[src/rtl/pbus_master_pkg.sv]
// pbus_master_pkg: shared definitions for the pbus master.
//   state_t                        - transfer FSM states (IDLE/SETUP/ACCESS/RESP)
//   DEFAULT_TIMEOUT_CYCLES, DEFAULT_TO_W - default ACCESS-phase timeout settings
package pbus_master_pkg;

    typedef enum logic [1:0] {
        ST_IDLE   = 2'd0,
        ST_SETUP  = 2'd1,
        ST_ACCESS = 2'd2,
        ST_RESP   = 2'd3
    } state_t;

    localparam int unsigned DEFAULT_TIMEOUT_CYCLES = 255;
    localparam int unsigned DEFAULT_TO_W           = 8;

endpackage

[src/rtl/pbus_master.sv]
// pbus_master: APB-like bus master driving the pbus bridge slave port.
// Accepts one read/write command at a time, runs SETUP then ACCESS, supervises
// ACCESS with a ready-timeout and returns the result on a response channel.
//   pbus_clk, pbus_rst          - clock, synchronous active-high reset
//   cmd_*                       - host command channel (valid/ready)
//   rsp_*                       - response channel (valid/ready): rdata, err, timeout
//   pbus_addr/write/wdata/sel/enable_o - APB request outputs (all registered)
//   pbus_rdata/ready/slverr_i   - APB completion inputs
// TIMEOUT_CYCLES = 0 disables the timeout; TIMEOUT_CYCLES must be < 2**TO_W.
module pbus_master
    import pbus_master_pkg::*;
#(
    parameter int unsigned TIMEOUT_CYCLES = DEFAULT_TIMEOUT_CYCLES,
    parameter int unsigned TO_W           = DEFAULT_TO_W
) (
    input  logic        pbus_clk,
    input  logic        pbus_rst,
    input  logic        cmd_valid_i,
    output logic        cmd_ready_o,
    input  logic        cmd_write_i,
    input  logic [31:0] cmd_addr_i,
    input  logic [31:0] cmd_wdata_i,
    output logic        rsp_valid_o,
    input  logic        rsp_ready_i,
    output logic [31:0] rsp_rdata_o,
    output logic        rsp_err_o,
    output logic        rsp_timeout_o,
    output logic [31:0] pbus_addr_o,
    output logic        pbus_write_o,
    output logic        pbus_sel_o,
    output logic        pbus_enable_o,
    output logic [31:0] pbus_wdata_o,
    input  logic [31:0] pbus_rdata_i,
    input  logic        pbus_ready_i,
    input  logic        pbus_slverr_i
);

    localparam bit TO_ENABLED = (TIMEOUT_CYCLES != 0);
    localparam logic [TO_W-1:0] TO_LAST =
        TO_W'(TO_ENABLED ? TIMEOUT_CYCLES - 1 : 0);

    state_t          state;
    logic [TO_W-1:0] to_cnt;
    logic            to_hit;

    // Counter holds the number of not-ready ACCESS cycles already seen, so it
    // equals TIMEOUT_CYCLES-1 during the TIMEOUT_CYCLES-th ACCESS cycle.
    assign to_hit = TO_ENABLED && !pbus_ready_i && (to_cnt == TO_LAST);

    // cmd_ready/sel/enable/rsp_valid are registered alongside the state so each
    // is a flop that tracks the state decode without combinational paths.
    always_ff @(posedge pbus_clk) begin
        if (pbus_rst) begin
            state         <= ST_IDLE;
            cmd_ready_o   <= 1'b1;
            rsp_valid_o   <= 1'b0;
            rsp_rdata_o   <= '0;
            rsp_err_o     <= 1'b0;
            rsp_timeout_o <= 1'b0;
            pbus_addr_o   <= '0;
            pbus_write_o  <= 1'b0;
            pbus_wdata_o  <= '0;
            pbus_sel_o    <= 1'b0;
            pbus_enable_o <= 1'b0;
            to_cnt        <= '0;
        end else begin
            case (state)
                ST_IDLE: begin
                    if (cmd_valid_i) begin
                        cmd_ready_o <= 1'b0;
                        if (cmd_addr_i[1:0] == 2'b00) begin
                            pbus_addr_o  <= cmd_addr_i;
                            pbus_write_o <= cmd_write_i;
                            pbus_wdata_o <= cmd_wdata_i;
                            pbus_sel_o   <= 1'b1;
                            state        <= ST_SETUP;
                        end else begin
                            // Misaligned: answer directly, never touch the bus.
                            rsp_valid_o   <= 1'b1;
                            rsp_rdata_o   <= '0;
                            rsp_err_o     <= 1'b1;
                            rsp_timeout_o <= 1'b0;
                            state         <= ST_RESP;
                        end
                    end
                end
                ST_SETUP: begin
                    pbus_enable_o <= 1'b1;
                    to_cnt        <= '0;
                    state         <= ST_ACCESS;
                end
                ST_ACCESS: begin
                    if (pbus_ready_i) begin
                        pbus_sel_o    <= 1'b0;
                        pbus_enable_o <= 1'b0;
                        rsp_valid_o   <= 1'b1;
                        rsp_err_o     <= pbus_slverr_i;
                        rsp_timeout_o <= 1'b0;
                        rsp_rdata_o   <= (pbus_write_o || pbus_slverr_i) ? '0 : pbus_rdata_i;
                        state         <= ST_RESP;
                    end else if (to_hit) begin
                        pbus_sel_o    <= 1'b0;
                        pbus_enable_o <= 1'b0;
                        rsp_valid_o   <= 1'b1;
                        rsp_err_o     <= 1'b1;
                        rsp_timeout_o <= 1'b1;
                        rsp_rdata_o   <= '0;
                        state         <= ST_RESP;
                    end else if (to_cnt != '1) begin
                        to_cnt <= to_cnt + 1'b1;
                    end
                end
                ST_RESP: begin
                    if (rsp_ready_i) begin
                        rsp_valid_o <= 1'b0;
                        cmd_ready_o <= 1'b1;
                        state       <= ST_IDLE;
                    end
                end
                default: begin
                    state <= ST_IDLE;
                end
            endcase
        end
    end

endmodule

[config.mk]
export PLATFORM = asap7
export DESIGN_NAME = pbus_master
export DESIGN_NICKNAME = d
export VERILOG_FILES = /design/src/rtl/pbus_master_pkg.sv /design/src/rtl/pbus_master.sv
export SDC_FILE = /design/constraint.sdc
export NUM_CORES = 1
export LEC_CHECK = 0
export BUFFER_PORTS_ARGS = -buffer_cell BUFx3_ASAP7_75t_R
export CAP_MARGIN = 10
export CORE_ASPECT_RATIO = 1.75
export CORE_MARGIN = 1
export CORE_UTILIZATION = 54
export CORNER = TC
export CTS_CLUSTER_DIAMETER = 10
export DETAILED_ROUTE_END_ITERATION = 8
export PLACE_DENSITY = 0.92
export SLEW_MARGIN = 10
export SYNTH_ARGS = -nofsm -noshare
export SYNTH_HDL_FRONTEND = slang
export SYNTH_SLANG_ARGS = --single-unit
[constraint.sdc]
# times in ps, capacitances in fF
create_clock -name pbus_clk -period 380 [get_ports pbus_clk]
set_input_delay 38 -clock pbus_clk [delete_from_list [all_inputs] [get_ports pbus_clk]]
set_output_delay 38 -clock pbus_clk [all_outputs]
set_load 5 [all_outputs]
# == Word-level counts from Yosys, hierarchy flattened ==
# Index checks and enable logic that the tools add are counted.
# classes
addsub,1
eq_ne,13
mux,37
reduce_logical,17
# op_table
op,count
2-to-1 mux 32 bit,5
case mux 32 bit (2 select lines),1
2-to-1 mux 8 bit,3
case mux 8 bit (2 select lines),1
2-to-1 mux 1 bit,15
"!= test 2 bit, second input constant",7
AND reduction 4 bit,3
2-to-1 mux 2 bit,5
case mux 1 bit (2 select lines),5
AND reduction 3 bit,3
"adder 8 x 1 -> 8 bit, second input constant",1
"equality test 8 bit, second input constant",1
"!= test 8 bit, second input constant",1
case mux 2 bit (4 select lines),1
nonzero test 2 bit,3
AND reduction 5 bit,1
"equality test 2 bit, second input constant",2
logical NOT 2 bit,2
"!= test 3 bit, second input constant",1
case mux 1 bit (3 select lines),1
nonzero test 3 bit,1
"equality test 2 x 1 -> 1 bit, second input constant",1
AND reduction 2 bit,1
logical AND 1 bit,1
2 further kinds,2
# totals
regBits,113
inputBits,103
out_inout_bits,103
word_cells,80

# == Depth between registers and ports, before layout ==
# depth
word_depth,5
ltp_mapped,7
depth_no_buf,4

# == Worst setup path before layout ==
# Ideal clock, no wire load.
# synth_path
kind,register -> register
start,register to_cnt[4]
end,register rsp_rdata_o[10]
setup_ps,6.5
t_arrival_ps,257.8
required_time_ps,373.5
setup_slack_ps,115.6
stages_incl_launch_ff,6
n_path_buf,1
synth_period_minus_slack_ps,264.4
path_cell_list,DFFHQNx1 OR4x2 OR3x1 AO21x2 BUFx6f AO32x2
# synth_via
elab_chain_cells,4
# synth_rtl
element,line,text
start: declaration,pbus_master.sv:43,logic [TO_W-1:0] to_cnt;
start signal: assignment,pbus_master.sv:110,to_cnt <= to_cnt + 1'b1;
equality test 8 bit,pbus_master.sv:48,assign to_hit = TO_ENABLED && !pbus_ready_i && (to_cnt == TO_LAST);
logical AND 1 bit,pbus_master.sv:48,
!= test 3 bit (no line),--,
AND reduction 4 bit (no line),--,
end signal: assignment,pbus_master.sv:99,rsp_rdata_o <= (pbus_write_o || pbus_slverr_i) ? '0 : pbus_rdata_i;
end: declaration,pbus_master.sv:25,"output logic [31:0] rsp_rdata_o,"
# Every way passes these cells.
# A chain may end at the register's enable or synchronous reset.

# == Worst setup path after layout ==
# layout_path
start,register state[0]
end,register pbus_addr_o[19]
# layout_via
elab_chain_cells,2
# layout_rtl
element,line,text
start: declaration,pbus_master.sv:42,state_t state;
start signal: assignment,pbus_master.sv:54,state <= ST_IDLE;
start signal: assignment,pbus_master.sv:76,state <= ST_SETUP;
start signal: assignment,pbus_master.sv:83,state <= ST_RESP;
logical NOT 2 bit,pbus_master.sv:67,case (state)
AND reduction 3 bit (no line),--,
end signal: assignment,pbus_master.sv:72,pbus_addr_o <= cmd_addr_i;
end: declaration,pbus_master.sv:28,"output logic [31:0] pbus_addr_o,"
# Every way passes these cells.

==> summary.md <==
| Metric | Value |
|---|---|
| Status | `completed` |
| Slew Limit Fails | `0` |
| Clock sinks | `113` |
| All-Layer GR Usage | `13.3%` |
| Layer with the highest usage | `M3` |
| Netlist cell types | `29` |
| CP arrival | `approximately 390 ps` |
| Router iterations before antenna repair | `5` |
| Slew at the pin closest to its max-slew limit | `~170 ps` |
| Post-route ant nets | `0` |
| First-pass GRT wire length | `2970 microns` |
| Pwr dens | `10200 nW/um^2` |
| Hpwl dp | `about 1200 microns` |
| R2R Path Start | `state[0]` |
| M4 Usage GRT | `~5%` |
| Die width | `10.4 microns` |
| Crit-path most repeated cell | `NAND2x1` |
| Fin crit share | `85.6%` |
| Share of cells above drive strength 1 | `55.3%` |
| CTS tree | `done` |
| Minimum clock period | `about 330 ps` |
| Vias after detailed routing | `slightly above 6k` |
| Clk buf depth | `2` |
| Starting Density | `55.7%` |
| Number of diodes | `0` |
| Net Sw Frac | `roughly 24%` |
| Gate power share | `around 16%` |
| Critical path capture point type | `register` |
| Final setup fails | `0` |
| Synthesis-to-finish area growth | `52.7%` |
| Number of global-route vias before repair | `about 6k` |
| Clk slew on worst S/H paths | `roughly 14 ps` |
| DR iter-0 viols | `240` |
| Commonest non-fill, non-tap cell in the layout | `BUFx3` |
| Reg-to-reg slack, setup | `around 55 ps` |
| Reg-to-Reg End | `pbus_addr_o[19]` |
| Grt total ovfl | `0` |
| Leakage | `just over 100 nW` |
| Worst hold path class | `input pin to register` |
| CP endpoint | `pbus_addr_o[19]` |
| FF-to-FF path depth | `5` |
| Cts bufs inserted | `17` |
| Core area | `around 120 sq um` |
| Clock network fraction of total power | `a little under half` |
| Finished layout cell area | `roughly 100 sq um` |
| Peak VDD IR | `4.27 mV` |
| Worst-path cell chain | `NAND2x1, OR3x1, BUFx6f, NAND2x1, OA211x2` |
| RSZ-0062 raised after global routing | `no` |
| Post-Syn Area | `between 60 and 70 sq um` |
| Nets@finish | `~940` |
| Setup Skew | `roughly 5.6 ps` |
| Switch Pwr | `approximately 0.00025 W` |
| Routability cong. | `0.574` |
| Total setup buffers inserted after CTS | `0` |
| Largest net degree at the start of global routing | `around 110` |
| Die Area | `173 sq um` |
| CP peak stage delay | `between 90 and 100 ps` |
| Setup_tns | `0 ps` |
| Via-to-Cell Ratio | `around 6.4` |
| Mapped Avg Cell Area | `~0.13 sq um` |
| Cell count after synthesis | `508` |
| Routed len/inst | `roughly 2 microns` |
| M3 Usage GRT | `approximately 29%` |
| Int Pwr | `0.000781 W` |
| Net Count, Synth | `611` |
| Worst Path Required | `roughly 450 ps` |
| Final Hold Fails | `0` |
| Crit Path Class | `register to register` |
| Cell Rows | `53` |
| Critical path origin | `state[0]` |
| Crit-path slowest cell | `DFFHQNx1` |
| H-tree depth | `4` |
| Worst-skew pair later-pin latency | `between 80 and 90 ps` |
| Max Cap Violations | `0` |
| Sequential Power Share | `37.5%` |
| Fmax | `3080 MHz` |
| Most frequent cells in the layout | `BUFx3 (208), BUFx2 (138), INVx1 (117), DFFHQNx1 (113), OA211x2 (71)` |
| Drt total wl | `roughly 1900 microns` |
| Drt drc | `0` |
| DP Area | `85.0 sq um` |
| Seq cells post-synth | `113` |
| Critical Path Source Type | `register` |
| # IOs | `206` |
| Number of gates resized after cts | `0` |
| Register area share after synthesis | `49.7%` |
| Root buffer cell | `BUFx4` |
| Ys Warns | `1` |
| Die Y | `roughly 17 microns` |
| GR Util M2 | `about a quarter` |
| CP max FO | `100` |
| Slew Limit Headroom | `approximately 46%` |
| I/O Buffers | `between 200 and 250` |
==> critical path: cells and delay by family (launching register included) <==
family	cells	cell delay [ps]
and+or+nand+nor	3	100
DFF	1	95
buffers and inverters	1	53
AOI/OAI and AO/OA	1	32
==> cells in the mapped netlist <==
| cell type | count | area share [%] |
|---|---|---|
| INVx1 | 118 | 7.8 |
| DFFHQNx1 | 113 | 50 |
| OA211x2 | 71 | 12 |
| NAND2x1 | 68 | 9.0 |
| AO32x1 | 34 | 6.0 |
| BUFx2 | 29 | 3.2 |
| AND3x1 | 10 | 1.3 |
| AO21x1 | 10 | 1.3 |
| OR3x1 | 7 | 0.92 |
| OR4x1 | 7 | 1.1 |
| AND2x2 | 5 | 0.66 |
| NOR2x1 | 5 | 0.66 |
| BUFx3 | 4 | 0.53 |
| AND4x1 | 3 | 0.46 |
| BUFx6f | 3 | 0.66 |
| OA21x2 | 3 | 0.46 |
| OR2x4 | 3 | 0.53 |
| AO33x2 | 2 | 0.44 |
| AOI211x1 | 2 | 0.53 |
| OA31x2 | 2 | 0.66 |
| AND4x2 | 1 | 0.18 |
| AND5x1 | 1 | 0.18 |
| AO21x2 | 1 | 0.15 |
| AO32x2 | 1 | 0.20 |
| AOI21x1 | 1 | 0.18 |
| AOI221x1 | 1 | 0.31 |
| OAI21x1 | 1 | 0.18 |
| OR2x2 | 1 | 0.13 |
| OR4x2 | 1 | 0.18 |
==> flip-flops by register name (all words and copies together), names as in the netlist, 2 cells and up <==
name          flops
pbus_wdata_o     32
pbus_addr_o      32
state             2
rsp_rdata_o      32
to_cnt            8
==> cells by family (layout without fill, tap and decap cells) <==
kind of cell | after synthesis | count (layout) | share of synthesized area [%]
buffers and inverters | 154 | 497 | 12.2
AOI/OAI and AO/OA | 129 | 129 | 22.9
DFF | 113 | 113 | 49.7
and+or+nand+nor | 112 | 112 | 15.3
==> power by group through the flow <==
stage	combinational, W	sequential, W	clock (W)
after detailed placement	0.000136	0.000398	0
after CTS	0.000160	0.000388	0.000481
after global placement	0.000134	0.000398	0
after global routing	0.000169	0.000388	0.000494
after floorplan	0.0000907	0.000396	0
final	0.000164	0.000388	0.000482
==> routing by layer <==
layer / wire (microns) / up-vias
M7: 0 / -
M6: 0 / 0
M5: 120 / 0
M4: 210 / 122
M3: 1000 / 508
M2: 580 / 3154
M1: - / 2367
==> worst min path at each step <==
stage / startpoint / endpoint / slack [ps] / cells after the start
floorplan: pbus_rdata_i[0] / rsp_rdata_o[0] / 45 / 1
global placement: pbus_sel_o / pbus_sel_o / 57 / 1
detailed placement: pbus_sel_o / pbus_sel_o / 58 / 1
CTS: cmd_valid_i / cmd_ready_o / 1 / 4
global route: cmd_wdata_i[28] / pbus_wdata_o[28] / -0.1 / 3
finish: cmd_valid_i / cmd_ready_o / 3 / 4
==> area by class of cell <==
class,count,area [sq um]
sequential,113,33.0
fill,430,17.8
clock inverter,7,0.612
tap,106,3.09
timing repair buffer,347,28.5
multi-input combinational,241,25.3
inverter,118,5.18
clock buffer,25,5.63
==> through the flow <==
stage	worst slack, ps	utilization (%)	hold slack, ps	power (W)	cells
2_1_floorplan	116	-	45.0	0.000486	508
3_3_place_gp	78.0	71.4	57.4	0.000532	788
3_5_place_dp	68.8	71.4	57.7	0.000534	788
4_1_cts	69.4	84.8	1.07	0.00103	952
5_1_grt	51.1	85.1	-0.131	0.00105	957
6_report	54.8	85.1	2.79	0.00103	957
==> repair_timing <==
item                                    4_1_cts  5_1_grt
endpoints found under the hold margin       102        5
endpoints found under the setup margin        0        0
hold buffers                                132        5
(Power assumes the default switching activity.)
